This run uses the IHP SG13G2 PDK with a modified .lib file. The gates' delay, capacitance and power values were changed, so the results differ from those of the original IHP SG13G2. The other PDK files (.lef, .gds, wire RC) are unchanged.

## config.mk

```make
export PLATFORM = ihp-sg13g2
export DESIGN_NAME = pulse_swallow_ctrl
export DESIGN_NICKNAME = d
export VERILOG_FILES = /design/src/rtl/pulse_swallow_pkg.sv /design/src/rtl/ps_cfg_shadow.sv /design/src/rtl/pulse_swallow_ctrl.sv
export SDC_FILE = /design/constraint.sdc
export NUM_CORES = 1
export LEC_CHECK = 0
export ABC_AREA = 1
export BUFFER_PORTS_ARGS = -buffer_cell sg13g2_buf_2
export CORE_MARGIN = 25
export CORE_UTILIZATION = 53
export DETAILED_ROUTE_END_ITERATION = 7
export LIB_FILES = /design/modified/sg13g2_stdcell_typ_1p20V_25C.lib
export MAX_ROUTING_LAYER = Metal4
export PLACE_DENSITY = 0.74
export SETUP_SLACK_MARGIN = 0.4
export SLEW_MARGIN = 10
export SYNTH_ARGS = -nofsm -noshare
export SYNTH_HDL_FRONTEND = slang
export SYNTH_SLANG_ARGS = --single-unit
```

## constraint.sdc

```tcl
create_clock -name clk_in_i -period 1.2 [get_ports clk_in_i]
set_clock_uncertainty 0.2 [all_clocks]
set_input_delay 0.12 -clock clk_in_i [delete_from_list [all_inputs] [get_ports clk_in_i]]
set_output_delay 0.12 -clock clk_in_i [all_outputs]
set_load 0.05 [all_outputs]
```

## src/rtl/pulse_swallow_pkg.sv

```systemverilog
// Shared types and helpers for the pulse-swallow modulus controller.
//
// Contents:
//   PscCntW   - default width of the P/S counters and config fields
//   PscNW     - width of the division ratio N = 3P + S
//   ratio_n   - computes 3p + s at full width (no overflow)
//   cfg_valid - a (p, s) pair is usable when p >= 1 and s <= p
//
// The helper functions are sized by PscCntW, so the modules that use them
// keep CNT_W at this default.
package pulse_swallow_pkg;

  localparam int unsigned PscCntW = 6;
  localparam int unsigned PscNW   = PscCntW + 2;

  // Max result is 4 * (2^PscCntW - 1), which fits in PscCntW + 2 bits.
  function automatic logic [PscNW-1:0] ratio_n(input logic [PscCntW-1:0] p,
                                               input logic [PscCntW-1:0] s);
    logic [PscNW-1:0] pw;
    logic [PscNW-1:0] sw;
    pw = {2'b00, p};
    sw = {2'b00, s};
    return (pw << 1) + pw + sw;
  endfunction

  function automatic logic cfg_valid(input logic [PscCntW-1:0] p,
                                     input logic [PscCntW-1:0] s);
    return (p != '0) && (s <= p);
  endfunction

endpackage

```

## src/rtl/ps_cfg_shadow.sv

```systemverilog
// Shadow configuration for the pulse-swallow controller.
//
// Captures a requested (P, S) pair on cfg_load_i, validates it and holds it
// until the counter reports a period boundary (wrap_i). apply_o then tells the
// top to copy p_sh_o/s_sh_o into the active config on that same edge.
//
// Ports:
//   clk_i       clock (prescaler output)
//   rst_i       synchronous active-high reset
//   cfg_load_i  one-cycle load strobe
//   cfg_p_i     requested P
//   cfg_s_i     requested S
//   wrap_i      the current edge ends an output period
//   apply_o     combinational: active config takes the shadow on this edge
//   p_sh_o      shadow P
//   s_sh_o      shadow S
//   pend_o      a valid config is waiting for the next boundary
//   err_o       one-cycle pulse after a rejected load
module ps_cfg_shadow
  import pulse_swallow_pkg::*;
#(
  parameter int unsigned CNT_W = PscCntW,
  parameter int unsigned P_DEF = 4,
  parameter int unsigned S_DEF = 0
) (
  input  logic             clk_i,
  input  logic             rst_i,
  input  logic             cfg_load_i,
  input  logic [CNT_W-1:0] cfg_p_i,
  input  logic [CNT_W-1:0] cfg_s_i,
  input  logic             wrap_i,
  output logic             apply_o,
  output logic [CNT_W-1:0] p_sh_o,
  output logic [CNT_W-1:0] s_sh_o,
  output logic             pend_o,
  output logic             err_o
);

  logic [CNT_W-1:0] p_sh_q, p_sh_d;
  logic [CNT_W-1:0] s_sh_q, s_sh_d;
  logic             pend_q, pend_d;
  logic             err_q, err_d;
  logic             load_ok;

  assign load_ok = cfg_load_i && cfg_valid(cfg_p_i, cfg_s_i);

  // A valid load landing on the boundary edge supersedes the older pending
  // value: that value is dropped and the new one waits for the next boundary.
  assign apply_o = wrap_i && pend_q && !load_ok;

  always_comb begin
    p_sh_d = p_sh_q;
    s_sh_d = s_sh_q;
    pend_d = pend_q;
    err_d  = cfg_load_i && !load_ok;
    if (load_ok) begin
      p_sh_d = cfg_p_i;
      s_sh_d = cfg_s_i;
      pend_d = 1'b1;
    end else if (wrap_i) begin
      pend_d = 1'b0;
    end
  end

  always_ff @(posedge clk_i) begin
    if (rst_i) begin
      p_sh_q <= CNT_W'(P_DEF);
      s_sh_q <= CNT_W'(S_DEF);
      pend_q <= 1'b0;
      err_q  <= 1'b0;
    end else begin
      p_sh_q <= p_sh_d;
      s_sh_q <= s_sh_d;
      pend_q <= pend_d;
      err_q  <= err_d;
    end
  end

  assign p_sh_o = p_sh_q;
  assign s_sh_o = s_sh_q;
  assign pend_o = pend_q;
  assign err_o  = err_q;

endmodule

```

## src/rtl/pulse_swallow_ctrl.sv

```systemverilog
// Modulus controller for a dual-modulus /3 / /4 prescaler.
//
// Counts P prescaler periods per output period and holds mod_o high (/4) for
// the first S of them, giving N = 3P + S. New configs are double-buffered in
// ps_cfg_shadow and only applied on a period boundary.
//
// Optional build macro PSC_TOGGLE_OUT_EN adds div_tgl_o, a flop toggling on
// every boundary (~50% duty output at ratio 2N).
//
// Ports:
//   clk_in_i    prescaler output clock
//   rst_i       synchronous active-high reset
//   en_i        count enable; low holds all counting state
//   cfg_load_i  one-cycle strobe capturing cfg_p_i/cfg_s_i
//   cfg_p_i     requested P
//   cfg_s_i     requested S
//   mod_o       modulus select (1 = /4), decoded from registered state
//   div_out_o   one-cycle pulse per completed output period
//   cfg_pend_o  accepted config waiting for the next boundary
//   cfg_err_o   one-cycle pulse: load rejected
//   n_act_o     active ratio 3P + S
//   div_tgl_o   (PSC_TOGGLE_OUT_EN only) toggles on every boundary
module pulse_swallow_ctrl
  import pulse_swallow_pkg::*;
#(
  parameter int unsigned CNT_W = PscCntW,
  parameter int unsigned P_DEF = 4,
  parameter int unsigned S_DEF = 0
) (
  input  logic             clk_in_i,
  input  logic             rst_i,
  input  logic             en_i,
  input  logic             cfg_load_i,
  input  logic [CNT_W-1:0] cfg_p_i,
  input  logic [CNT_W-1:0] cfg_s_i,
  output logic             mod_o,
  output logic             div_out_o,
  output logic             cfg_pend_o,
  output logic             cfg_err_o,
`ifdef PSC_TOGGLE_OUT_EN
  output logic             div_tgl_o,
`endif
  output logic [CNT_W+1:0] n_act_o
);

  logic [CNT_W-1:0] pc_q;
  logic [CNT_W-1:0] p_act_q;
  logic [CNT_W-1:0] s_act_q;
  logic [CNT_W+1:0] n_act_q;
  logic             div_q;
  logic             wrap;
  logic             apply;
  logic [CNT_W-1:0] p_sh;
  logic [CNT_W-1:0] s_sh;

  assign wrap = en_i && (pc_q == p_act_q - CNT_W'(1));

  ps_cfg_shadow #(
    .CNT_W (CNT_W),
    .P_DEF (P_DEF),
    .S_DEF (S_DEF)
  ) u_cfg_shadow (
    .clk_i      (clk_in_i),
    .rst_i      (rst_i),
    .cfg_load_i (cfg_load_i),
    .cfg_p_i    (cfg_p_i),
    .cfg_s_i    (cfg_s_i),
    .wrap_i     (wrap),
    .apply_o    (apply),
    .p_sh_o     (p_sh),
    .s_sh_o     (s_sh),
    .pend_o     (cfg_pend_o),
    .err_o      (cfg_err_o)
  );

  always_ff @(posedge clk_in_i) begin
    if (rst_i) begin
      pc_q    <= '0;
      p_act_q <= CNT_W'(P_DEF);
      s_act_q <= CNT_W'(S_DEF);
      n_act_q <= ratio_n(CNT_W'(P_DEF), CNT_W'(S_DEF));
      div_q   <= 1'b0;
    end else begin
      div_q <= wrap;
      if (en_i) begin
        pc_q <= wrap ? '0 : pc_q + CNT_W'(1);
      end
      if (apply) begin
        p_act_q <= p_sh;
        s_act_q <= s_sh;
        n_act_q <= ratio_n(p_sh, s_sh);
      end
    end
  end

`ifdef PSC_TOGGLE_OUT_EN
  logic tgl_q;
  always_ff @(posedge clk_in_i) begin
    if (rst_i) begin
      tgl_q <= 1'b0;
    end else if (wrap) begin
      tgl_q <= ~tgl_q;
    end
  end
  assign div_tgl_o = tgl_q;
`endif

  // The first S counts of each period use /4.
  assign mod_o     = (pc_q < s_act_q);
  assign div_out_o = div_q;
  assign n_act_o   = n_act_q;

endmodule

```

## ihp-sg13g2_excerpts/config.mk

```make
# Excerpt of ihp-sg13g2/config.mk
# A value set with ?= is a default, which the design's own settings replace.
export DONT_USE_CELLS += \
sg13g2_lgcp_1 \
sg13g2_sighold \
sg13g2_slgcp_1 \
sg13g2_dfrbp_2
export IO_PLACER_V ?= Metal2
export IO_PLACER_H ?= Metal3
export MIN_ROUTING_LAYER    ?= Metal2
export MAX_ROUTING_LAYER    ?= Metal5
```

## ihp-sg13g2_excerpts/tech.lef

```lef
# Excerpt of ihp-sg13g2/lef/sg13g2_tech.lef
LAYER Metal2
  TYPE ROUTING ;
  DIRECTION VERTICAL ;
  PITCH 0.48 ;
  WIDTH 0.20 ;
END Metal2
LAYER Metal3
  TYPE ROUTING ;
  DIRECTION HORIZONTAL ;
  PITCH 0.42 ;
  WIDTH 0.20 ;
END Metal3
LAYER Metal4
  TYPE ROUTING ;
  DIRECTION VERTICAL ;
  PITCH 0.48 ;
  WIDTH 0.20 ;
END Metal4
LAYER Metal5
  TYPE ROUTING ;
  DIRECTION HORIZONTAL ;
  PITCH 0.42 ;
  WIDTH 0.20 ;
END Metal5
# Excerpt of ihp-sg13g2/lef/sg13g2_stdcell.lef
SITE CoreSite
  CLASS CORE ;
  SIZE 0.48 BY 3.78 ;
END CoreSite
```

## ihp-sg13g2_excerpts/setRC.tcl

```tcl
# Excerpt of ihp-sg13g2/setRC.tcl
# kohm/um and pF/um, for estimates until the routed wires are extracted.
set_layer_rc -layer Metal2 -resistance 2.53519E-03 -capacitance 1.69121E-04
set_layer_rc -layer Metal3 -resistance 1.54329E-03 -capacitance 1.82832E-04
set_layer_rc -layer Metal4 -resistance 6.31424E-04 -capacitance 1.66454E-04
set_layer_rc -layer Metal5 -resistance 6.84051E-04 -capacitance 8.57431E-05
set_wire_rc -signal -resistance 2.07259E-03 -capacitance 1.73072E-04
set_wire_rc -clock -resistance 2.48603E-03 -capacitance 1.44812E-04
```

## ihp-sg13g2_excerpts/modified/cells.lib

```liberty
/* modified .lib: these are not the original PDK's values */
/* An excerpt, not the whole library; the values are the modified ones that the flow read. It holds,
   for a selection of cell families, the type with the most total area after synthesis of the first
   run. It also covers part of the worst setup path after layout of the first run. Delay tables are
   given for some arcs of that path, cut to the rows and columns near its slews and loads. The other
   tables are samples, cut to their first index points. Other cells, attributes and tables are
   omitted. */
/* /design/modified/sg13g2_stdcell_typ_1p20V_25C.lib (modified) */
library (sg13g2_stdcell_typ_1p20V_25C) {
  delay_model : table_lookup;
  capacitive_load_unit (1,pf);
  leakage_power_unit : "1pW";
  time_unit : "1ns";
  voltage_unit : "1V";
  nom_voltage : 1.2;
  power_lut_template (POWER_7x7ds1) {
    variable_1 : input_transition_time;
    variable_2 : total_output_net_capacitance;
  }
  lu_table_template (TIMING_DELAY_7x7ds1) {
    variable_1 : input_net_transition;
    variable_2 : total_output_net_capacitance;
  }
  power_lut_template (passive_POWER_7x1ds1) {
    variable_1 : input_transition_time;
  }
  cell (sg13g2_a21o_1) {
    area : 12.7008;
    cell_leakage_power : 68.0673;
    pin (X) {
      direction : "output";
      function : "((A1*A2)+B1)";
      timing () {
        related_pin : "A1";
        timing_sense : positive_unate;
        timing_type : combinational;
        cell_rise (TIMING_DELAY_7x7ds1) {
          index_1 ("0.0186, 0.0966");
          index_2 ("0.001, 0.0234, 0.039");
          values ( \
            "0.0783456, 0.146916, 0.189609", \
            "0.113144, 0.181835, 0.224507" \
          );
        }
      }
    }
    pin (A1) {
      direction : "input";
      capacitance : 0.00252735;
      rise_capacitance : 0.00252028;
      fall_capacitance : 0.00253443;
    }
    pin (A2) {
      direction : "input";
      capacitance : 0.00261083;
      rise_capacitance : 0.00265179;
      fall_capacitance : 0.00256985;
    }
    pin (B1) {
      direction : "input";
      capacitance : 0.00244742;
      rise_capacitance : 0.00250724;
      fall_capacitance : 0.0023876;
    }
  }
  cell (sg13g2_and2_1) {
    area : 9.072;
    cell_leakage_power : 110.088;
    pin (X) {
      direction : "output";
      function : "(A*B)";
      timing () {
        related_pin : "A";
        timing_sense : positive_unate;
        timing_type : combinational;
        cell_rise (TIMING_DELAY_7x7ds1) {
          index_1 ("0.0186, 0.0966");
          index_2 ("0.001, 0.0234, 0.039");
          values ( \
            "0.0450823, 0.0918558, 0.121574", \
            "0.0669713, 0.114407, 0.144073" \
          );
        }
      }
    }
    pin (A) {
      direction : "input";
      capacitance : 0.00249171;
      rise_capacitance : 0.00249348;
      fall_capacitance : 0.00248993;
    }
    pin (B) {
      direction : "input";
      capacitance : 0.0024854;
      rise_capacitance : 0.00253771;
      fall_capacitance : 0.00243309;
    }
  }
  cell (sg13g2_buf_1) {
    area : 7.2576;
    cell_leakage_power : 69.4997;
    pin (X) {
      direction : "output";
      function : "A";
      timing () {
        related_pin : "A";
        timing_sense : positive_unate;
        timing_type : combinational;
        cell_fall (TIMING_DELAY_7x7ds1) {
          index_1 ("0.0186, 0.0966");
          index_2 ("0.001, 0.0234, 0.039");
          values ( \
            "0.0274031, 0.0561033, 0.0742425", \
            "0.0444503, 0.0739107, 0.0920842" \
          );
        }
      }
    }
    pin (A) {
      direction : "input";
      capacitance : 0.00210495;
      rise_capacitance : 0.00213224;
      fall_capacitance : 0.00207767;
    }
  }
  cell (sg13g2_buf_2) {
    area : 9.072;
    pin (X) {
      direction : "output";
      function : "A";
      timing () {
        related_pin : "A";
        timing_sense : positive_unate;
        timing_type : combinational;
        cell_fall (TIMING_DELAY_7x7ds1) {
          index_1 ("0.0186, 0.0966, 0.174");
          index_2 ("0.001, 0.0468");
          values ( \
            "0.0317448, 0.0637354", \
            "0.0506109, 0.0832775", \
            "0.0630146, 0.0966716" \
          );
        }
      }
    }
    pin (A) {
      direction : "input";
      capacitance : 0.00243591;
      rise_capacitance : 0.00247659;
      fall_capacitance : 0.00239523;
    }
  }
  cell (sg13g2_dfrbpq_1) {
    area : 48.9888;
    cell_leakage_power : 321.625;
    pin (Q) {
      direction : "output";
      function : "IQ";
    }
    pin (CLK) {
      direction : "input";
      capacitance : 0.00329592;
      rise_capacitance : 0.00353353;
      fall_capacitance : 0.00301871;
      internal_power () {
        rise_power (passive_POWER_7x1ds1) {
          index_1 ("0.0186, 0.0966");
          values ( \
            "0.00972118, 0.00938124" \
          );
        }
      }
    }
    pin (D) {
      direction : "input";
      capacitance : 0.00168935;
      rise_capacitance : 0.00167734;
      fall_capacitance : 0.00170137;
    }
    pin (RESET_B) {
      direction : "input";
      capacitance : 0.00605313;
      rise_capacitance : 0.00606494;
      fall_capacitance : 0.00604327;
    }
    ff (IQ,IQN) {
      clear : "RESET_B'";
      clocked_on : "CLK";
      next_state : "D";
    }
  }
  cell (sg13g2_dfrbpq_2) {
    area : 50.8032;
    pin (Q) {
      direction : "output";
      function : "IQ";
      timing () {
        related_pin : "CLK";
        timing_sense : non_unate;
        timing_type : rising_edge;
        cell_rise (TIMING_DELAY_7x7ds1) {
          index_1 ("0.0186, 0.0966");
          index_2 ("0.001, 0.0468");
          values ( \
            "0.0854143, 0.122015", \
            "0.104564, 0.14116" \
          );
        }
      }
    }
    pin (CLK) {
      direction : "input";
      capacitance : 0.00330708;
      rise_capacitance : 0.00354509;
      fall_capacitance : 0.00302939;
    }
    pin (D) {
      direction : "input";
      capacitance : 0.0016937;
      rise_capacitance : 0.00168186;
      fall_capacitance : 0.00170556;
    }
    pin (RESET_B) {
      direction : "input";
      capacitance : 0.00610556;
      rise_capacitance : 0.00611789;
      fall_capacitance : 0.00609529;
    }
    ff (IQ,IQN) {
      clear : "RESET_B'";
      clocked_on : "CLK";
      next_state : "D";
    }
  }
  cell (sg13g2_inv_1) {
    area : 5.4432;
    cell_leakage_power : 55.4428;
    pin (Y) {
      direction : "output";
      function : "!(A)";
      timing () {
        related_pin : "A";
        timing_sense : negative_unate;
        timing_type : combinational;
        cell_rise (TIMING_DELAY_7x7ds1) {
          index_1 ("0.0186, 0.0966, 0.174");
          index_2 ("0.001, 0.0234");
          values ( \
            "0.0129558, 0.053485", \
            "0.025095, 0.0802488", \
            "0.0311594, 0.101449" \
          );
        }
      }
      internal_power () {
        related_pin : "A";
        rise_power (POWER_7x7ds1) {
          index_1 ("0.0186, 0.0966, 0.174");
          index_2 ("0.001, 0.0234");
          values ( \
            "0.000986941, 0.00126914", \
            "0.000986648, 0.00111205", \
            "0.00110591, 0.00107585" \
          );
        }
      }
    }
    pin (A) {
      direction : "input";
      capacitance : 0.0030395;
      rise_capacitance : 0.00309435;
      fall_capacitance : 0.00298465;
    }
  }
  cell (sg13g2_inv_4) {
    area : 10.8864;
    pin (Y) {
      direction : "output";
      function : "!(A)";
      timing () {
        related_pin : "A";
        timing_sense : negative_unate;
        timing_type : combinational;
        cell_fall (TIMING_DELAY_7x7ds1) {
          index_1 ("0.0186, 0.0966");
          index_2 ("0.001, 0.0936");
          values ( \
            "0.0102467, 0.045432", \
            "0.0201476, 0.0741365" \
          );
        }
      }
    }
    pin (A) {
      direction : "input";
      capacitance : 0.0118944;
      rise_capacitance : 0.0121076;
      fall_capacitance : 0.011681;
    }
  }
  cell (sg13g2_nand2_1) {
    area : 7.2576;
    cell_leakage_power : 53.6221;
    pin (Y) {
      direction : "output";
      function : "!(A*B)";
      timing () {
        related_pin : "A";
        timing_sense : negative_unate;
        timing_type : combinational;
        cell_rise (TIMING_DELAY_7x7ds1) {
          index_1 ("0.0186, 0.0966, 0.174");
          index_2 ("0.001, 0.0234");
          values ( \
            "0.0122677, 0.0469046", \
            "0.023601, 0.069937", \
            "0.0292568, 0.0881863" \
          );
        }
      }
      internal_power () {
        related_pin : "B";
        rise_power (POWER_7x7ds1) {
          index_1 ("0.0186, 0.0966, 0.174");
          index_2 ("0.001, 0.0234");
          values ( \
            "0.00118925, 0.0012792", \
            "0.00109625, 0.00119621", \
            "0.00116717, 0.00115861" \
          );
        }
      }
    }
    pin (A) {
      direction : "input";
      capacitance : 0.00268391;
      rise_capacitance : 0.00272271;
      fall_capacitance : 0.00264512;
    }
    pin (B) {
      direction : "input";
      capacitance : 0.00276965;
      rise_capacitance : 0.00287931;
      fall_capacitance : 0.00265999;
    }
  }
  cell (sg13g2_nor2_1) {
    area : 7.2576;
    cell_leakage_power : 67.168;
    pin (Y) {
      direction : "output";
      function : "!(A+B)";
      timing () {
        related_pin : "A";
        timing_sense : negative_unate;
        timing_type : combinational;
        cell_rise (TIMING_DELAY_7x7ds1) {
          index_1 ("0.0186, 0.0966, 0.174");
          index_2 ("0.001, 0.0234");
          values ( \
            "0.0381726, 0.157354", \
            "0.0597056, 0.185676", \
            "0.0714059, 0.210388" \
          );
        }
      }
    }
    pin (A) {
      direction : "input";
      capacitance : 0.00240214;
      rise_capacitance : 0.00237962;
      fall_capacitance : 0.00242465;
    }
    pin (B) {
      direction : "input";
      capacitance : 0.00230606;
      rise_capacitance : 0.00236429;
      fall_capacitance : 0.00224782;
    }
  }
  cell (sg13g2_o21ai_1) {
    area : 9.072;
    cell_leakage_power : 65.8528;
    pin (Y) {
      direction : "output";
      function : "!((A1+A2)*B1)";
      timing () {
        related_pin : "A1";
        timing_sense : negative_unate;
        timing_type : combinational;
        cell_rise (TIMING_DELAY_7x7ds1) {
          index_1 ("0.0186, 0.0966, 0.174");
          index_2 ("0.001, 0.0234");
          values ( \
            "0.0347576, 0.116286", \
            "0.0495811, 0.133137", \
            "0.0592197, 0.147558" \
          );
        }
      }
    }
    pin (A1) {
      direction : "input";
      capacitance : 0.00269724;
      rise_capacitance : 0.00277134;
      fall_capacitance : 0.00262314;
    }
    pin (A2) {
      direction : "input";
      capacitance : 0.00267248;
      rise_capacitance : 0.00282203;
      fall_capacitance : 0.00252293;
    }
    pin (B1) {
      direction : "input";
      capacitance : 0.0025677;
      rise_capacitance : 0.0026397;
      fall_capacitance : 0.00249571;
    }
  }
  cell (sg13g2_tiehi) {
    area : 7.2576;
    cell_leakage_power : 36.5816;
    pin (L_HI) {
      direction : "output";
      function : "1";
    }
  }
  cell (sg13g2_xnor2_1) {
    area : 14.5152;
    cell_leakage_power : 114.913;
    pin (Y) {
      direction : "output";
      function : "!(A^B)";
      timing () {
        related_pin : "A";
        timing_sense : non_unate;
        timing_type : combinational;
        cell_rise (TIMING_DELAY_7x7ds1) {
          index_1 ("0.0186, 0.0966");
          index_2 ("0.001, 0.0234");
          values ( \
            "0.0495005, 0.169638", \
            "0.0745634, 0.198911" \
          );
        }
      }
    }
    pin (A) {
      direction : "input";
      capacitance : 0.00573423;
      rise_capacitance : 0.00576808;
      fall_capacitance : 0.00570037;
    }
    pin (B) {
      direction : "input";
      capacitance : 0.00519008;
      rise_capacitance : 0.0052118;
      fall_capacitance : 0.00516835;
    }
  }
}
```

Results with the modified .lib:
== Yosys cells after proc, flatten, opt, wreduce, memory -nomap -nowiden ==
Index checks and enable logic that the tools add are counted.

* Register bits: 41
* Input port bits: 16
* Output and inout bits: 12
* Word-level logic and storage cells: 28

* Add/sub/neg operators: 4
* Magnitude comparators: 2
* Eq/ne operators: 1
* Multiplexer cells: 3
* Reductions and logical operators: 9

{| class="wikitable"
|+ Operators by type and width
! cell !! number
|-
| $add 7x6->8 || 1
|-
| $add 8x6->8 || 1
|-
| $add 6x1->6 const B || 1
|-
| $eq 6x6->1 || 1
|-
| $le 6x6->1 || 1
|-
| $logic_and 1x1->1 || 6
|-
| $lt 6x6->1 || 1
|-
| $mux 6 || 1
|-
| $reduce_bool 6->1 || 1
|-
| $sub 6x1->6 const B || 1
|-
| $mux 1 || 2
|-
| $reduce_bool 2->1 || 1
|-
| $logic_not 1->1 || 1
|}

== Logic depth before layout (Yosys ltp) ==
Gate-level depths: netlist of the first run.

* Word-level depth: 5
* Depth in mapped cells: 18
* Mapped depth without buffers: 18

== By module ==
From an unflattened synthesis of the first run, not the netlist that was laid out.

* Cell total of the unflattened synthesis: 398
* Area, all modules: 4920.7 µm²

{| class="wikitable"
|+ By module, submodules not included
! module !! instances !! cells an instance !! area an instance (µm²) !! seq. area each (µm²)
|-
| pulse_swallow_ctrl || 1 || 283 || 3396.6 || 1322.7
|-
| ps_cfg_shadow || 1 || 115 || 1524.1 || 685.8
|}

== Worst setup path before layout of the first run ==
No wires, ideal clock.

* Path type: reg2reg
* Start: register p_act_q[1]
* End: register p_act_q[1]
* Library setup time: 0.058 ns
* Arrival: 0.591 ns
* Data required time: 0.942 ns
* Setup slack: 0.351 ns
* Cell stages (with the launch flop): 16
* Buffers on the path: 2
* Period minus slack after synthesis: 0.849 ns
* Cells stage by stage: dfrbpq_1 inv_2 nand3_1 inv_1 nand2_2 nand2_1 nand2_2 xnor2_1 inv_1 nand4_1 buf_4 buf_8 o21ai_1 inv_1 o21ai_1 inv_1

* Word-level cells in the longest chain between the ends: 5

{| class="wikitable"
|+ Ends and longest elaborated chain
! item !! line !! source
|-
| from (decl) || pulse_swallow_ctrl.sv:47 || <nowiki>logic [CNT_W-1:0] p_act_q;</nowiki>
|-
| from (signal assigned) || pulse_swallow_ctrl.sv:79 || <nowiki>p_act_q <= CNT_W'(P_DEF);</nowiki>
|-
| from (signal assigned) || pulse_swallow_ctrl.sv:89 || <nowiki>p_act_q <= p_sh;</nowiki>
|-
| $sub 6x1->6 || pulse_swallow_ctrl.sv:56 || <nowiki>assign wrap = en_i && (pc_q == p_act_q - CNT_W'(1));</nowiki>
|-
| $eq 6x6->1 || pulse_swallow_ctrl.sv:56 ||
|-
| $logic_and 1x1->1 || pulse_swallow_ctrl.sv:56 ||
|-
| $logic_and 1x1->1 (2 in series) || ps_cfg_shadow.sv:49 || <nowiki>assign apply_o = wrap_i && pend_q && !load_ok;</nowiki>
|}

No other way between the ends.
A chain may end at the register's enable or synchronous reset.

== Worst setup path after layout of the first run ==
* Start: register pc_q[1]
* End: register pc_q[1]

* Word-level cells in the longest chain between the ends: 3
* Elaborated cells between the ends (all ways): 4
* Classes of those cells: add/sub (1); eq/ne (1); mux (1); reduce/logical (1)

{| class="wikitable"
|+ Ends and longest elaborated chain
! item !! line !! source
|-
| from (decl) || pulse_swallow_ctrl.sv:46 || <nowiki>logic [CNT_W-1:0] pc_q;</nowiki>
|-
| from (signal assigned) || pulse_swallow_ctrl.sv:86 || <nowiki>pc_q <= wrap ? '0 : pc_q + CNT_W'(1);</nowiki>
|-
| parallel branches: the longest is 2 deep, another holds $add 6x1->6 || n/a ||
|-
| $mux 6 * || pulse_swallow_ctrl.sv:86 ||
|}

Mark *: on every way between the ends.

== Cells and area after synthesis of the first run, for the excerpt's cell types ==
{| class="wikitable"
|+ Cells by type
! cell !! number !! total area (µm²)
|-
| dfrbpq_1 || 41 || 2008.5
|-
| nand2_1 || 93 || 675.0
|-
| inv_1 || 102 || 555.2
|-
| o21ai_1 || 55 || 499.0
|-
| xnor2_1 || 7 || 101.6
|-
| a21o_1 || 5 || 63.5
|-
| buf_1 || 4 || 29.0
|-
| nor2_1 || 4 || 29.0
|-
| inv_4 || 1 || 10.9
|-
| and2_1 || 1 || 9.1
|-
| buf_2 || 1 || 9.1
|-
| tiehi || 1 || 7.3
|-
| types not in the excerpt (12) || 70 || 702.2
|-
| total || 385 || 4699.3
|}

== Slew, load and delay along the final worst setup path of the first run ==
Loads are pin plus wire capacitance. Wire resistance can move a delay away from a plain table lookup.

* Path type: reg2reg
* Launch clock arrival: 0.1084 ns

{| class="wikitable"
|+ Arc by arc
! cell !! arc !! edge in and out !! input wire delay (ns) !! input slew (ns) !! fanout !! load capacitance (pF) !! cell delay (ns)
|-
| dfrbpq_2 || CLK->Q || rise->rise || 0.0000 || 0.0233 || 3 || 0.0238 || 0.1046
|-
| inv_4 || A->Y || rise->fall || 0.0003 || 0.0307 || 4 || 0.0171 || 0.0184
|-
| buf_1 || A->X || fall->fall || 0.0001 || 0.0130 || 1 || 0.0048 || 0.0310
|-
| buf_1 || A->X || fall->fall || 0.0001 || 0.0126 || 1 || 0.0061 || 0.0326
|-
| buf_1 || A->X || fall->fall || 0.0001 || 0.0146 || 1 || 0.0043 || 0.0307
|-
| buf_1 || A->X || fall->fall || 0.0001 || 0.0120 || 1 || 0.0061 || 0.0325
|-
| buf_1 || A->X || fall->fall || 0.0001 || 0.0146 || 1 || 0.0055 || 0.0322
|-
| buf_1 || A->X || fall->fall || 0.0001 || 0.0137 || 1 || 0.0047 || 0.0310
|-
| buf_1 || A->X || fall->fall || 0.0001 || 0.0125 || 1 || 0.0066 || 0.0332
|-
| buf_1 || A->X || fall->fall || 0.0001 || 0.0153 || 1 || 0.0039 || 0.0304
|-
| buf_1 || A->X || fall->fall || 0.0000 || 0.0114 || 1 || 0.0059 || 0.0321
|-
| buf_1 || A->X || fall->fall || 0.0001 || 0.0142 || 1 || 0.0034 || 0.0296
|-
| buf_1 || A->X || fall->fall || 0.0000 || 0.0108 || 1 || 0.0056 || 0.0315
|-
| buf_1 || A->X || fall->fall || 0.0001 || 0.0137 || 1 || 0.0042 || 0.0304
|-
| buf_1 || A->X || fall->fall || 0.0000 || 0.0118 || 1 || 0.0056 || 0.0318
|-
| buf_1 || A->X || fall->fall || 0.0000 || 0.0138 || 1 || 0.0032 || 0.0292
|-
| buf_1 || A->X || fall->fall || 0.0000 || 0.0105 || 1 || 0.0081 || 0.0346
|-
| buf_2 || A->X || fall->fall || 0.0002 || 0.0176 || 1 || 0.0093 || 0.0372
|-
| buf_1 || A->X || fall->fall || 0.0001 || 0.0139 || 1 || 0.0065 || 0.0334
|-
| nand2_1 || A->Y || fall->rise || 0.0001 || 0.0152 || 1 || 0.0038 || 0.0160
|-
| nand3_1 || A->Y || rise->fall || 0.0000 || 0.0158 || 1 || 0.0044 || 0.0345
|-
| inv_1 || A->Y || fall->rise || 0.0000 || 0.0325 || 1 || 0.0045 || 0.0218
|}

* Arrival: 0.8488 ns
* Data required time: 1.0516 ns
* Setup slack: 0.2027 ns

Results with the modified .lib:
==> impl_results.html, run 1 <==
<table>
<tr><th>Metric</th><th>Value</th></tr>
<tr><th colspan="2">Floorplanning</th></tr>
<tr><td>Die outline height</td><td>144.2 µm</td></tr>
<tr><td>Count of pins on the block boundary</td><td>28</td></tr>
<tr><td>Die boundary width</td><td>144.2 µm</td></tr>
<tr><td>Initial core utilization</td><td>0.5534</td></tr>
<tr><td>Placeable Area</td><td>8491 µm²</td></tr>
<tr><td>DIE AREA</td><td>20780 µm²</td></tr>
<tr><td>Well-tap cell count</td><td>0</td></tr>
<tr><td>Row Count</td><td>24</td></tr>
<tr><th colspan="2">Global route</th></tr>
<tr><td>Maximum number of pins on one net before global-route repair</td><td>9</td></tr>
<tr><td>Total overflow reported by the global router</td><td>0</td></tr>
<tr><td>Vias in the first global route</td><td>2570</td></tr>
<tr><td>Total Routing Usage GR</td><td>0.08490</td></tr>
<tr><td>Number of antenna violations at the first check in global routing</td><td>0</td></tr>
<tr><td>Wire length of the first global-routing pass</td><td>15110 µm</td></tr>
<tr><th colspan="2">STA</th></tr>
<tr><td>Setup-failing EPs final</td><td>0</td></tr>
<tr><td>Max_slew headroom</td><td>0.9504</td></tr>
<tr><td>Sum Neg Setup Slack</td><td>0 ns</td></tr>
<tr><td>Slew of the pin with the lowest slew margin</td><td>0.1243 ns</td></tr>
<tr><td>Final Critical Period</td><td>0.9973 ns</td></tr>
<tr><td>Number of hold-slack violations in the final timing report</td><td>0</td></tr>
<tr><td>Slew Limit Fails</td><td>0</td></tr>
<tr><td>Unrepaired setup endpoints after global routing</td><td>true</td></tr>
<tr><td>Minimum hold slack</td><td>0.001055 ns</td></tr>
<tr><td>Fmax</td><td>1.003 GHz</td></tr>
<tr><td>Period utilisation layout</td><td>0.8311</td></tr>
<tr><td>Pins over their fanout limit</td><td>0</td></tr>
<tr><th colspan="2">Clocking</th></tr>
<tr><td>Worst-skew pair later-pin latency</td><td>0.11 ns</td></tr>
<tr><td>Total clock buffers created by CTS</td><td>9</td></tr>
<tr><td>Number of H-tree levels</td><td>3</td></tr>
<tr><td>Number of sinks handled by clock tree synthesis</td><td>41</td></tr>
<tr><td>Buffer cell driving the clock tree root</td><td>sg13g2_buf_4</td></tr>
<tr><td>Buffer depth of the longest clock path</td><td>2</td></tr>
<tr><td>TritonCTS clock tree</td><td>done</td></tr>
<tr><td>Clock-pin slew on the worst setup and hold paths</td><td>0.02 ns</td></tr>
<tr><th colspan="2">Logic synthesis</th></tr>
<tr><td>Flip-flop and latch count after synthesis</td><td>41</td></tr>
<tr><td>Mapped Area</td><td>4699 µm²</td></tr>
<tr><td>Leading cell types by total area after synthesis</td><td>sg13g2_dfrbpq_1, sg13g2_nand2_1, sg13g2_inv_1, sg13g2_o21ai_1, sg13g2_nand3_1</td></tr>
<tr><td>Post-Synthesis Cells</td><td>385</td></tr>
<tr><td>Count of unique library cells instantiated by Yosys</td><td>24</td></tr>
<tr><td>Top flip-flop cell by instance count after synthesis</td><td>sg13g2_dfrbpq_1</td></tr>
<tr><td>Number of warnings reported in the yosys synthesis log</td><td>1</td></tr>
<tr><td>Fraction of the yosys area taken by sequential cells</td><td>0.4274</td></tr>
<tr><td>Post-synthesis area per instance</td><td>12.21 µm²</td></tr>
<tr><td>Library cell occupying the most area in the post-synthesis netlist</td><td>sg13g2_dfrbpq_1</td></tr>
<tr><td>Area share of the largest cell type after synthesis</td><td>0.4274</td></tr>
<tr><th colspan="2">Detailed routing</th></tr>
<tr><td>Number of nets with antenna violations after detailed routing</td><td>0</td></tr>
<tr><td>Initial DRT Pass Iterations</td><td>4</td></tr>
<tr><td>Via Count</td><td>2848</td></tr>
<tr><td>Routed wirelength normalized by instance count</td><td>18.21 µm</td></tr>
<tr><td>Detailed router's first-iteration violation count</td><td>263</td></tr>
<tr><td>Remaining routing DRC violations</td><td>0</td></tr>
<tr><td>Post-Route WL</td><td>10200 µm</td></tr>
<tr><td>Vias per inst</td><td>5.086</td></tr>
<tr><th colspan="2">Worst setup path</th></tr>
<tr><td>Startpoint class of the critical path</td><td>flip-flop</td></tr>
<tr><td>Critical R2R Launch</td><td>pc_q[1]</td></tr>
<tr><td>Capture point of the worst reg-to-reg path</td><td>pc_q[1]</td></tr>
<tr><td>CP Class</td><td>reg2reg</td></tr>
<tr><td>Minimum setup slack among reg-to-reg paths</td><td>0.20 ns</td></tr>
<tr><td>End point of the critical path</td><td>pc_q[1]</td></tr>
<tr><td>CP Capture Type</td><td>flip-flop</td></tr>
<tr><td>Data arrival time of the worst path</td><td>0.85 ns</td></tr>
<tr><td>Number of cells on the worst reg-to-reg path</td><td>21</td></tr>
<tr><td>Required time of the critical path</td><td>1.05 ns</td></tr>
<tr><td>Largest fanout on the critical path</td><td>4</td></tr>
<tr><td>Worst setup startpoint</td><td>pc_q[1]</td></tr>
<tr><th colspan="2">Power</th></tr>
<tr><td>Combinational share of power</td><td>0.160</td></tr>
<tr><td>Worst vdd rail ir drop</td><td>4822 µV</td></tr>
<tr><td>Portion of total power attributed to the clock network</td><td>0.277</td></tr>
<tr><td>Switch Pwr</td><td>0.6679 mW</td></tr>
<tr><td>Internal power of the cells</td><td>2.375 mW</td></tr>
<tr><td>Leakage dissipation</td><td>101.5 nW</td></tr>
<tr><td>Sw Ratio</td><td>0.2195</td></tr>
<tr><td>Power density normalized to cell area</td><td>446.5 nW/µm²</td></tr>
<tr><td>Sequential group share of total power</td><td>0.563</td></tr>
<tr><th colspan="2">Final layout</th></tr>
<tr><td>Layout overhead on the synthesized area</td><td>45.06%</td></tr>
<tr><td>Diode count</td><td>0</td></tr>
<tr><td>Ratio of cells with drive above 1 in the final layout</td><td>0.1804</td></tr>
<tr><td>Fin util</td><td>0.8028</td></tr>
<tr><td>Final Net Count</td><td>571</td></tr>
<tr><th colspan="2">Place</th></tr>
<tr><td>Placer congestion estimate</td><td>0.6015</td></tr>
<tr><td>Quantity of I/O buffers inserted on ports</td><td>27</td></tr>
<tr><td>Post-detail-place hpwl</td><td>6000 µm</td></tr>
<tr><th colspan="2">Run</th></tr>
<tr><td>Max-cap violation count</td><td>0</td></tr>
<tr><th colspan="2">Worst hold path</th></tr>
<tr><td>Type of the worst min-delay path</td><td>reg2reg</td></tr>
<tr><th colspan="2">Run status</th></tr>
<tr><td>Outcome</td><td>finished, final reports clean</td></tr>
</table>
## critical path, stage by stage (launching register included)
cell and delay, ns:
sg13g2_dfrbpq_2 0.10, sg13g2_inv_4 0.02, sg13g2_buf_1 0.03, sg13g2_buf_1 0.03, sg13g2_buf_1 0.03, sg13g2_buf_1 0.03, sg13g2_buf_1 0.03, sg13g2_buf_1 0.03
sg13g2_buf_1 0.03, sg13g2_buf_1 0.03, sg13g2_buf_1 0.03, sg13g2_buf_1 0.03, sg13g2_buf_1 0.03, sg13g2_buf_1 0.03, sg13g2_buf_1 0.03, sg13g2_buf_1 0.03
sg13g2_buf_1 0.03, sg13g2_buf_2 0.04, sg13g2_buf_1 0.03, sg13g2_nand2_1 0.02, sg13g2_nand3_1 0.03, sg13g2_inv_1 0.02
## worst min-delay path by stage
stage / to / start / cells past startpoint / slack, ns
CTS: n_act_o[5] / n_act_o[5] / 4 / 0.0008
global placement: p_act_q[2] / p_act_q[2] / 2 / -0.05
global route: pc_q[1] / pc_q[0] / 4 / 0.02
detailed placement: p_act_q[2] / p_act_q[2] / 2 / -0.05
finish: n_act_o[5] / n_act_o[5] / 4 / 0.001
floorplan: p_act_q[2] / p_act_q[2] / 2 / -0.06
## placed cells by master (no fill, tap or decap)
cell type,Yosys,routed
sg13g2_a21o_1,5,5
sg13g2_a21oi_1,2,1
sg13g2_a21oi_2,0,1
sg13g2_and2_1,1,1
sg13g2_buf_1,4,44
sg13g2_buf_16,0,3
sg13g2_buf_2,1,34
sg13g2_buf_4,2,19
sg13g2_buf_8,1,9
sg13g2_dfrbpq_1,41,36
sg13g2_dfrbpq_2,0,5
sg13g2_dlygate4sd2_1,0,1
sg13g2_dlygate4sd3_1,0,33
sg13g2_inv_1,102,94
sg13g2_inv_2,4,6
sg13g2_inv_4,1,5
sg13g2_inv_8,0,2
sg13g2_nand2_1,93,82
sg13g2_nand2_2,3,14
sg13g2_nand2b_1,11,11
sg13g2_nand3_1,35,35
sg13g2_nand3b_1,1,1
sg13g2_nand4_1,3,3
sg13g2_nor2_1,4,3
sg13g2_nor2_2,1,2
sg13g2_nor2b_2,0,1
sg13g2_o21ai_1,55,55
sg13g2_tiehi,1,41
sg13g2_xnor2_1,7,7
sg13g2_xor2_1,6,6
## cells by family after synthesis
group / count (synthesis) / synth area share
AND/OR/NAND/NOR: 153 / 0.2614
buffers and inverters: 115 / 0.1459
AO/OA/AOI/OAI: 62 / 0.1236
flip-flops: 41 / 0.4274
XOR/XNOR: 13 / 0.04015
other: 1 / 0.001544
## cell usage after synthesis, drive strengths merged, types with 3 or more instances
library cell and count:
a21o 5, buf 8, dfrbpq 41, inv 107, nand2 96, nand2b 11, nand3 35, nand4 3
nor2 5, o21ai 55, xnor2 7, xor2 6
## stage by stage
| stage | worst slack (ns) | instances | total power [mW] | area, µm² |
|---|---|---|---|---|
| global placement | 0.1814 | 458 | 2.026 | 5258 |
| CTS | 0.2679 | 542 | 2.970 | 6437 |
| floorplan | 0.3532 | 425 | 1.946 | 5010 |
| finish | 0.2027 | 560 | 3.043 | 6817 |
| global route | 0.1671 | 560 | 3.184 | 6817 |
| detailed placement | 0.1597 | 458 | 2.036 | 5258 |
## final cells by class
type / instances / area [µm²]
multi-input cells: 228 / 2050
flip-flops and latches: 41 / 2018
fillers: 351 / 1675
repair buffers: 127 / 1573
inverters: 107 / 645.9
tie cells: 41 / 297.6
clock buffers: 16 / 232.2
## metal layers
metal	vias up	GRT usage	routed length [µm]
Metal1	1499	-	-
Metal2	1228	0.1689	5863
Metal3	121	0.08233	3609
Metal4	0	0.004296	728
Metal5	-	-	0
## registers in the layout (all words and copies together) (netlist names), 6 cells and up
signal / cells
n_act_o: 8
p_act_q: 6
pc_q: 6
s_act_q: 6
u_cfg_shadow.p_sh_o: 6
u_cfg_shadow.s_sh_o: 6
## timing repair
action,CTS,global route
resized for setup,27,43
setup endpoints to repair,37,42
hold endpoints to repair,36,0
hold buffers,34,0
pin swaps,12,19
setup buffers,34,18
## power groups by stage
stage	clock (mW)	sequential, mW	combinational, mW
final	0.843	1.71	0.486
after global routing	0.924	1.72	0.542
after CTS	0.863	1.71	0.396
after detailed placement	0	1.72	0.314
after global placement	0	1.72	0.306
after floorplan	0	1.72	0.221
(Power assumes the default switching activity.)
==> inputs of run 2 (changes only) <==
- ABC_AREA: 1 -> 0
- clock period: 1.2 -> 1 ns (I/O delays scaled with it)
Results with the modified .lib:
==> impl_results.html, run 2 <==
<table>
<tr><th>Metric</th><th>Value</th></tr>
<tr><th colspan="2">Run status</th></tr>
<tr><td>Outcome</td><td>complete, but fails checks</td></tr>
<tr><td>Violations in the final reports</td><td>hold timing, setup timing</td></tr>
<tr><th colspan="2">Floorplanning</th></tr>
<tr><td>DIE AREA</td><td>21640 µm²</td></tr>
<tr><td>Well-tap cell count</td><td>0</td></tr>
<tr><td>Die boundary width</td><td>147.1 µm</td></tr>
<tr><td>Initial core utilization</td><td>0.5481</td></tr>
<tr><td>Count of pins on the block boundary</td><td>28</td></tr>
<tr><td>Placeable Area</td><td>9117 µm²</td></tr>
<tr><td>Row Count</td><td>25</td></tr>
<tr><td>Die outline height</td><td>147.1 µm</td></tr>
<tr><th colspan="2">STA</th></tr>
<tr><td>Period utilisation layout</td><td>1.201</td></tr>
<tr><td>Minimum hold slack</td><td>-0.05010 ns</td></tr>
<tr><td>Pins over their fanout limit</td><td>0</td></tr>
<tr><td>Max_slew headroom</td><td>0.9333</td></tr>
<tr><td>Final Critical Period</td><td>1.201 ns</td></tr>
<tr><td>Setup-failing EPs final</td><td>41</td></tr>
<tr><td>Number of hold-slack violations in the final timing report</td><td>22</td></tr>
<tr><td>Slew Limit Fails</td><td>0</td></tr>
<tr><td>Fmax</td><td>0.8327 GHz</td></tr>
<tr><td>Slew of the pin with the lowest slew margin</td><td>0.1674 ns</td></tr>
<tr><td>Sum Neg Setup Slack</td><td>-3.078 ns</td></tr>
<tr><td>Unrepaired setup endpoints after global routing</td><td>true</td></tr>
<tr><td>Post-route setup slack</td><td>-0.2010 ns</td></tr>
<tr><th colspan="2">Final layout</th></tr>
<tr><td>Fin util</td><td>0.8458</td></tr>
<tr><td>Flip-flop count of the largest register, all copies and words added</td><td>8</td></tr>
<tr><td>Post-Layout Cell Count</td><td>587</td></tr>
<tr><td>Final Net Count</td><td>598</td></tr>
<tr><td>Diode count</td><td>0</td></tr>
<tr><td>Ratio of cells with drive above 1 in the final layout</td><td>0.3509</td></tr>
<tr><td>Most common library cell in the layout ignoring fill and taps</td><td>sg13g2_buf_1</td></tr>
<tr><td>Post-route cell area</td><td>7711 µm²</td></tr>
<tr><td>Layout overhead on the synthesized area</td><td>54.32%</td></tr>
<tr><td>Commonest cells after routing, fill and taps aside</td><td>sg13g2_buf_1, sg13g2_buf_2, sg13g2_nand2_2, sg13g2_tiehi, sg13g2_a21oi_2</td></tr>
<tr><th colspan="2">Logic synthesis</th></tr>
<tr><td>Leading cell types by total area after synthesis</td><td>sg13g2_dfrbpq_1, sg13g2_nand2_1, sg13g2_a21oi_1, sg13g2_o21ai_1, sg13g2_nor2_1</td></tr>
<tr><td>Fraction of the yosys area taken by sequential cells</td><td>0.4020</td></tr>
<tr><td>Flip-flop and latch count after synthesis</td><td>41</td></tr>
<tr><td>Most instantiated library cell after synthesis</td><td>sg13g2_nand2_1</td></tr>
<tr><td>Number of warnings reported in the yosys synthesis log</td><td>1</td></tr>
<tr><td>Post-synthesis area per instance</td><td>13.69 µm²</td></tr>
<tr><td>Post-Synthesis Cells</td><td>365</td></tr>
<tr><td>Most frequent cells after synthesis</td><td>sg13g2_nand2_1, sg13g2_dfrbpq_1, sg13g2_a21oi_1</td></tr>
<tr><td>Library cell occupying the most area in the post-synthesis netlist</td><td>sg13g2_dfrbpq_1</td></tr>
<tr><td>Count of unique library cells instantiated by Yosys</td><td>33</td></tr>
<tr><td>Area share of the largest cell type after synthesis</td><td>0.4020</td></tr>
<tr><td>Top flip-flop cell by instance count after synthesis</td><td>sg13g2_dfrbpq_1</td></tr>
<tr><td>Mapped Area</td><td>4997 µm²</td></tr>
<tr><th colspan="2">Worst setup path</th></tr>
<tr><td>CP Capture Type</td><td>flip-flop</td></tr>
<tr><td>Largest fanout on the critical path</td><td>4</td></tr>
<tr><td>Data arrival time of the worst path</td><td>1.05 ns</td></tr>
<tr><td>Minimum setup slack among reg-to-reg paths</td><td>-0.20 ns</td></tr>
<tr><td>Startpoint class of the critical path</td><td>flip-flop</td></tr>
<tr><td>CP Class</td><td>reg2reg</td></tr>
<tr><td>Critical R2R Launch</td><td>u_cfg_shadow.s_sh_o[1]</td></tr>
<tr><td>Capture point of the worst reg-to-reg path</td><td>n_act_o[6]</td></tr>
<tr><td>Required time of the critical path</td><td>0.85 ns</td></tr>
<tr><td>Number of cells on the worst reg-to-reg path</td><td>15</td></tr>
<tr><th colspan="2">Clocking</th></tr>
<tr><td>Worst-skew pair later-pin latency</td><td>0.11 ns</td></tr>
<tr><td>Hold buffer count at cts</td><td>16</td></tr>
<tr><td>Clock-pin slew on the worst setup and hold paths</td><td>0.03 ns</td></tr>
<tr><td>Number of sinks handled by clock tree synthesis</td><td>41</td></tr>
<tr><td>TritonCTS clock tree</td><td>done</td></tr>
<tr><td>Number of H-tree levels</td><td>3</td></tr>
<tr><td>Total clock buffers created by CTS</td><td>9</td></tr>
<tr><td>Buffer cell driving the clock tree root</td><td>sg13g2_buf_4</td></tr>
<tr><td>Buffer depth of the longest clock path</td><td>2</td></tr>
<tr><th colspan="2">Worst hold path</th></tr>
<tr><td>Type of the worst min-delay path</td><td>in2reg</td></tr>
<tr><td>Cells on Worst Hold Path</td><td>3</td></tr>
<tr><td>Worst hold start</td><td>en_i</td></tr>
<tr><td>Sink of the worst hold path</td><td>pc_q[0]</td></tr>
<tr><th colspan="2">Detailed routing</th></tr>
<tr><td>Remaining routing DRC violations</td><td>0</td></tr>
<tr><td>Detailed router's first-iteration violation count</td><td>349</td></tr>
<tr><td>Number of nets with antenna violations after detailed routing</td><td>0</td></tr>
<tr><td>Initial DRT Pass Iterations</td><td>4</td></tr>
<tr><td>Via Count</td><td>3174</td></tr>
<tr><td>Post-Route WL</td><td>11710 µm</td></tr>
<tr><td>Vias per inst</td><td>5.407</td></tr>
<tr><td>Routed wirelength normalized by instance count</td><td>19.94 µm</td></tr>
<tr><th colspan="2">Global route</th></tr>
<tr><td>Wire length of the first global-routing pass</td><td>18660 µm</td></tr>
<tr><td>Maximum number of pins on one net before global-route repair</td><td>9</td></tr>
<tr><td>Vias in the first global route</td><td>3104</td></tr>
<tr><td>Number of antenna violations at the first check in global routing</td><td>0</td></tr>
<tr><td>Total overflow reported by the global router</td><td>0</td></tr>
<tr><td>Total Routing Usage GR</td><td>0.1036</td></tr>
<tr><th colspan="2">Power</th></tr>
<tr><td>Worst vdd rail ir drop</td><td>4742 µV</td></tr>
<tr><td>Leakage dissipation</td><td>95.93 nW</td></tr>
<tr><td>Power density normalized to cell area</td><td>487.7 nW/µm²</td></tr>
<tr><td>Total design power</td><td>3.761 mW</td></tr>
<tr><th colspan="2">Place</th></tr>
<tr><td>Number of placed cells counting well taps</td><td>516</td></tr>
<tr><td>Placer congestion estimate</td><td>0.5960</td></tr>
<tr><td>Placed Instance Area</td><td>6539 µm²</td></tr>
<tr><td>Post-detail-place hpwl</td><td>8157 µm</td></tr>
<tr><td>Quantity of I/O buffers inserted on ports</td><td>27</td></tr>
<tr><th colspan="2">Run</th></tr>
<tr><td>Max-cap violation count</td><td>0</td></tr>
</table>
[run 2: changes by cell type after synthesis, moves of 6 or more]
| cell | previous run | this run |
|---|---|---|
| sg13g2_o21ai_1 | 55 | 28 |
| sg13g2_a221oi_1 | 0 | 6 |
| sg13g2_nor4_1 | 0 | 6 |
| sg13g2_nor2b_1 | 1 | 18 |
| sg13g2_nand3_1 | 35 | 13 |
| sg13g2_nor2_1 | 4 | 30 |
| sg13g2_a22oi_1 | 0 | 6 |
| sg13g2_inv_1 | 102 | 18 |
| sg13g2_a21oi_1 | 2 | 38 |
| sg13g2_buf_1 | 4 | 18 |
| sg13g2_nand2_1 | 93 | 71 |
[run 2: power by group]
group | switching, mW | internal (mW) | total [mW]
Combinational | 0.383 | 0.304 | 0.686
Clock | 0.463 | 0.586 | 1.05
Sequential | 0.0253 | 2.00 | 2.03
Total | 0.871 | 2.89 | 3.76
[run 2: cell families after synthesis]
group / after synthesis / synth area share
xor gates and xnor gates: 19 / 0.05519
and+or+nand+nor: 172 / 0.2890
other: 1 / 0.001452
DFF: 41 / 0.4020
muxes: 6 / 0.02578
AOI/OAI and AO/OA: 84 / 0.1659
buffers and inverters: 42 / 0.06064
[run 2: how the worst max path moves through the flow]
stage | cells past startpoint | endpoint | startpoint
floorplan | 9 | n_act_o[6] | u_cfg_shadow.s_sh_o[0]
global placement | 9 | n_act_o[6] | u_cfg_shadow.s_sh_o[1]
detailed placement | 12 | n_act_o[4] | cfg_s_i[0]
CTS | 9 | n_act_o[6] | u_cfg_shadow.s_sh_o[1]
global route | 12 | n_act_o[4] | u_cfg_shadow.s_sh_o[1]
finish | 15 | n_act_o[6] | u_cfg_shadow.s_sh_o[1]
[run 2: what timing repair did]
action                                  in CTS  in global routing
pin swaps                                   48                 25
gates resized for setup                     54                 32
endpoints found under the setup margin      43                 49
cloned                                       0                  0
setup buffers                               28                 11
hold endpoints to repair                    32                 20
[run 2: layer usage]
| metal | share of wire | wire length, µm | track usage |
|---|---|---|---|
| Metal4 | 0.063 | 737 | 0.001061 |
| Metal2 | 0.57 | 6637 | 0.2147 |
| Metal5 | 0 | 0 | - |
| Metal3 | 0.37 | 4332 | 0.09708 |
[run 2: stage by stage]
step	setup slack (ns)	hold WS, ns
after floorplan	-0.1701	-0.04717
after global placement	-0.1513	-0.06314
after detailed placement	-0.1919	-0.06316
after CTS	-0.1664	-0.05823
after global routing	-0.2664	-0.06214
final	-0.2010	-0.05010
[run 2: layout make-up]
cell class,count,area [µm²]
clock buffers,16,232.2
flip-flops and latches,41,2030
multi-input cells,281,3121
tie cells,41,297.6
inverters,18,105.2
repair buffers,190,1925
fillers,342,1406
[run 2: critical path, cell delays in order (launching register included)]
cell and delay (ns):
sg13g2_dfrbpq_2 0.10, sg13g2_o21ai_1 0.04, sg13g2_buf_1 0.04, sg13g2_buf_2 0.04
sg13g2_buf_1 0.03, sg13g2_buf_1 0.03, sg13g2_buf_2 0.04, sg13g2_buf_2 0.04
sg13g2_buf_2 0.03, sg13g2_buf_2 0.03, sg13g2_a21oi_2 0.05, sg13g2_o21ai_1 0.05
sg13g2_a21o_1 0.13, sg13g2_a221oi_1 0.15, sg13g2_a22oi_1 0.11, sg13g2_o21ai_1 0.05
==> inputs of run 3 (changes only) <==
--- a/constraint.sdc
+++ b/constraint.sdc
@@ -3,3 +3,3 @@
 set_input_delay 0.1 -clock clk_in_i [delete_from_list [all_inputs] [get_ports clk_in_i]]
 set_output_delay 0.1 -clock clk_in_i [all_outputs]
-set_load 0.05 [all_outputs]
+set_load 0.02 [all_outputs]
Results with the modified .lib:
==> impl_results.html, run 3 (synthesis results as in run 2) <==
<table>
<tr><th>Metric</th><th>Value</th></tr>
<tr><th colspan="2">Worst hold path</th></tr>
<tr><td>Sink of the worst hold path</td><td>n_act_o[7]</td></tr>
<tr><td>Cells on Worst Hold Path</td><td>2</td></tr>
<tr><td>Type of the worst min-delay path</td><td>reg2reg</td></tr>
<tr><td>Worst hold start</td><td>n_act_o[7]</td></tr>
<tr><th colspan="2">Place</th></tr>
<tr><td>Quantity of I/O buffers inserted on ports</td><td>27</td></tr>
<tr><td>Post-detail-place hpwl</td><td>7989 µm</td></tr>
<tr><td>Number of placed cells counting well taps</td><td>511</td></tr>
<tr><td>Placer congestion estimate</td><td>0.5781</td></tr>
<tr><th colspan="2">Global route</th></tr>
<tr><td>Number of antenna violations at the first check in global routing</td><td>0</td></tr>
<tr><td>Wire length of the first global-routing pass</td><td>18550 µm</td></tr>
<tr><td>Vias in the first global route</td><td>3034</td></tr>
<tr><td>Total Routing Usage GR</td><td>0.1030</td></tr>
<tr><td>Maximum number of pins on one net before global-route repair</td><td>9</td></tr>
<tr><td>Total overflow reported by the global router</td><td>0</td></tr>
<tr><th colspan="2">Power</th></tr>
<tr><td>Total design power</td><td>3.750 mW</td></tr>
<tr><td>Power density normalized to cell area</td><td>495.2 nW/µm²</td></tr>
<tr><td>Worst vdd rail ir drop</td><td>6212 µV</td></tr>
<tr><td>Leakage dissipation</td><td>101.3 nW</td></tr>
<tr><th colspan="2">Detailed routing</th></tr>
<tr><td>Post-Route WL</td><td>11230 µm</td></tr>
<tr><td>Remaining routing DRC violations</td><td>0</td></tr>
<tr><td>Number of nets with antenna violations after detailed routing</td><td>0</td></tr>
<tr><td>Via Count</td><td>3007</td></tr>
<tr><td>Detailed router's first-iteration violation count</td><td>215</td></tr>
<tr><td>Vias per inst</td><td>5.341</td></tr>
<tr><td>Initial DRT Pass Iterations</td><td>4</td></tr>
<tr><td>Routed wirelength normalized by instance count</td><td>19.94 µm</td></tr>
<tr><th colspan="2">STA</th></tr>
<tr><td>Final Critical Period</td><td>1.144 ns</td></tr>
<tr><td>Pins over their fanout limit</td><td>0</td></tr>
<tr><td>Fmax</td><td>0.8740 GHz</td></tr>
<tr><td>Minimum hold slack</td><td>-0.05544 ns</td></tr>
<tr><td>Period utilisation layout</td><td>1.144</td></tr>
<tr><td>Slew of the pin with the lowest slew margin</td><td>0.1745 ns</td></tr>
<tr><td>Slew Limit Fails</td><td>0</td></tr>
<tr><td>Max_slew headroom</td><td>0.9304</td></tr>
<tr><td>Unrepaired setup endpoints after global routing</td><td>true</td></tr>
<tr><td>Post-route setup slack</td><td>-0.1442 ns</td></tr>
<tr><td>Setup-failing EPs final</td><td>35</td></tr>
<tr><td>Number of hold-slack violations in the final timing report</td><td>17</td></tr>
<tr><th colspan="2">Final layout</th></tr>
<tr><td>Ratio of cells with drive above 1 in the final layout</td><td>0.3481</td></tr>
<tr><td>Flip-flop count of the largest register, all copies and words added</td><td>8</td></tr>
<tr><td>Post-Layout Cell Count</td><td>563</td></tr>
<tr><td>Number of filler cells placed in the layout</td><td>339</td></tr>
<tr><td>Diode count</td><td>0</td></tr>
<tr><td>Most common library cell in the layout ignoring fill and taps</td><td>sg13g2_buf_1</td></tr>
<tr><td>Layout overhead on the synthesized area</td><td>51.56%</td></tr>
<tr><td>Commonest cells after routing, fill and taps aside</td><td>sg13g2_buf_1, sg13g2_nand2_2, sg13g2_buf_2, sg13g2_tiehi, sg13g2_dfrbpq_1</td></tr>
<tr><td>Final Net Count</td><td>574</td></tr>
<tr><td>Area of the multi-input gates</td><td>3135 µm²</td></tr>
<tr><td>Register Area</td><td>2023 µm²</td></tr>
<tr><th colspan="2">Worst setup path</th></tr>
<tr><td>Required time of the critical path</td><td>0.85 ns</td></tr>
<tr><td>Startpoint class of the critical path</td><td>flip-flop</td></tr>
<tr><td>CP Class</td><td>reg2reg</td></tr>
<tr><td>Data arrival time of the worst path</td><td>0.99 ns</td></tr>
<tr><td>Number of cells on the worst reg-to-reg path</td><td>9</td></tr>
<tr><td>Critical R2R Launch</td><td>u_cfg_shadow.p_sh_o[1]</td></tr>
<tr><td>Capture point of the worst reg-to-reg path</td><td>n_act_o[6]</td></tr>
<tr><td>Minimum setup slack among reg-to-reg paths</td><td>-0.14 ns</td></tr>
<tr><td>Largest fanout on the critical path</td><td>5</td></tr>
<tr><td>CP Capture Type</td><td>flip-flop</td></tr>
<tr><th colspan="2">Clocking</th></tr>
<tr><td>TritonCTS clock tree</td><td>done</td></tr>
<tr><td>Number of H-tree levels</td><td>3</td></tr>
<tr><td>Buffer depth of the longest clock path</td><td>2</td></tr>
<tr><td>Buffer cell driving the clock tree root</td><td>sg13g2_buf_4</td></tr>
<tr><td>Total clock buffers created by CTS</td><td>9</td></tr>
<tr><td>Worst-skew pair later-pin latency</td><td>0.11 ns</td></tr>
<tr><td>Clock-pin slew on the worst setup and hold paths</td><td>0.02 ns</td></tr>
<tr><td>Number of sinks handled by clock tree synthesis</td><td>41</td></tr>
<tr><td>Hold buffer count at cts</td><td>16</td></tr>
<tr><th colspan="2">Floorplanning</th></tr>
<tr><td>DIE AREA</td><td>21640 µm²</td></tr>
<tr><td>Initial core utilization</td><td>0.5481</td></tr>
<tr><td>Die boundary width</td><td>147.1 µm</td></tr>
<tr><td>Placeable Area</td><td>9117 µm²</td></tr>
<tr><td>Row Count</td><td>25</td></tr>
<tr><td>Count of pins on the block boundary</td><td>28</td></tr>
<tr><td>Die outline height</td><td>147.1 µm</td></tr>
<tr><td>Well-tap cell count</td><td>0</td></tr>
<tr><th colspan="2">Run</th></tr>
<tr><td>Max-cap violation count</td><td>0</td></tr>
<tr><th colspan="2">Run status</th></tr>
<tr><td>Violations in the final reports</td><td>hold timing, setup timing</td></tr>
<tr><td>Outcome</td><td>complete, but fails checks</td></tr>
</table>
-- run 3: critical path: stages (launching register included) --
cell and delay [ns]:
sg13g2_dfrbpq_1 0.11, sg13g2_inv_1 0.03, sg13g2_a221oi_1 0.17, sg13g2_buf_2 0.06
sg13g2_nor3_2 0.03, sg13g2_or3_1 0.08, sg13g2_a21o_1 0.11, sg13g2_a221oi_1 0.14
sg13g2_a22oi_1 0.10, sg13g2_o21ai_1 0.05
-- run 3: stage by stage --
stage / utilization / worst slack (ns) / hold slack [ns] / setup TNS [ns] / instance area, µm²
6_report: 0.8306 / -0.1442 / -0.05544 / -3.055 / 7573
5_1_grt: 0.8306 / -0.2050 / -0.05691 / -5.003 / 7573
4_1_cts: 0.8169 / -0.1280 / -0.05890 / -1.021 / 7448
3_5_place_dp: 0.7097 / -0.1731 / -0.06322 / -5.190 / 6470
3_3_place_gp: 0.7097 / -0.1653 / -0.06336 / -4.675 / 6470
2_1_floorplan: - / -0.1701 / -0.04717 / -2.518 / 5650
-- run 3: how the worst max path moves through the flow --
stage | startpoint | to | depth (start not counted)
after global placement | u_cfg_shadow.p_sh_o[2] | n_act_o[6] | 9
after floorplan | u_cfg_shadow.s_sh_o[0] | n_act_o[6] | 9
after CTS | u_cfg_shadow.s_sh_o[2] | n_act_o[6] | 9
after detailed placement | cfg_s_i[0] | u_cfg_shadow.s_sh_o[2] | 11
after global routing | u_cfg_shadow.p_sh_o[1] | n_act_o[6] | 9
final | u_cfg_shadow.p_sh_o[1] | n_act_o[6] | 9
-- run 3: report_power, final --
group / internal (mW) / switching (mW) / total (mW)
sequential: 2.00 / 0.0263 / 2.03
combinational: 0.330 / 0.375 / 0.706
clock: 0.585 / 0.434 / 1.02
-- run 3: area by class of cell --
class                           count  area share
Timing Repair Buffer              166      0.2343
Clock buffer                       16     0.03067
Sequential cell                    41      0.2671
Tie cell                           41     0.03929
Multi-Input combinational cell    281      0.4140
Inverter                           18     0.01461
-- run 3: layer usage --
| metal | routed length (µm) | GRT usage | vias to the layer above |
|---|---|---|---|
| Metal5 | 0 | - | - |
| Metal3 | 3971 | 0.09075 | 93 |
| Metal2 | 6686 | 0.2205 | 1300 |
| Metal1 | - | - | 1614 |
| Metal4 | 567 | 0.001697 | 0 |
-- run 3: repair_timing --
| item | 4_1_cts | 5_1_grt |
|---|---|---|
| setup endpoints to repair | 42 | 42 |
| hold endpoints to repair | 31 | 13 |
| gates resized for setup | 58 | 17 |
| pin swaps | 47 | 26 |
| setup buffers | 14 | 6 |
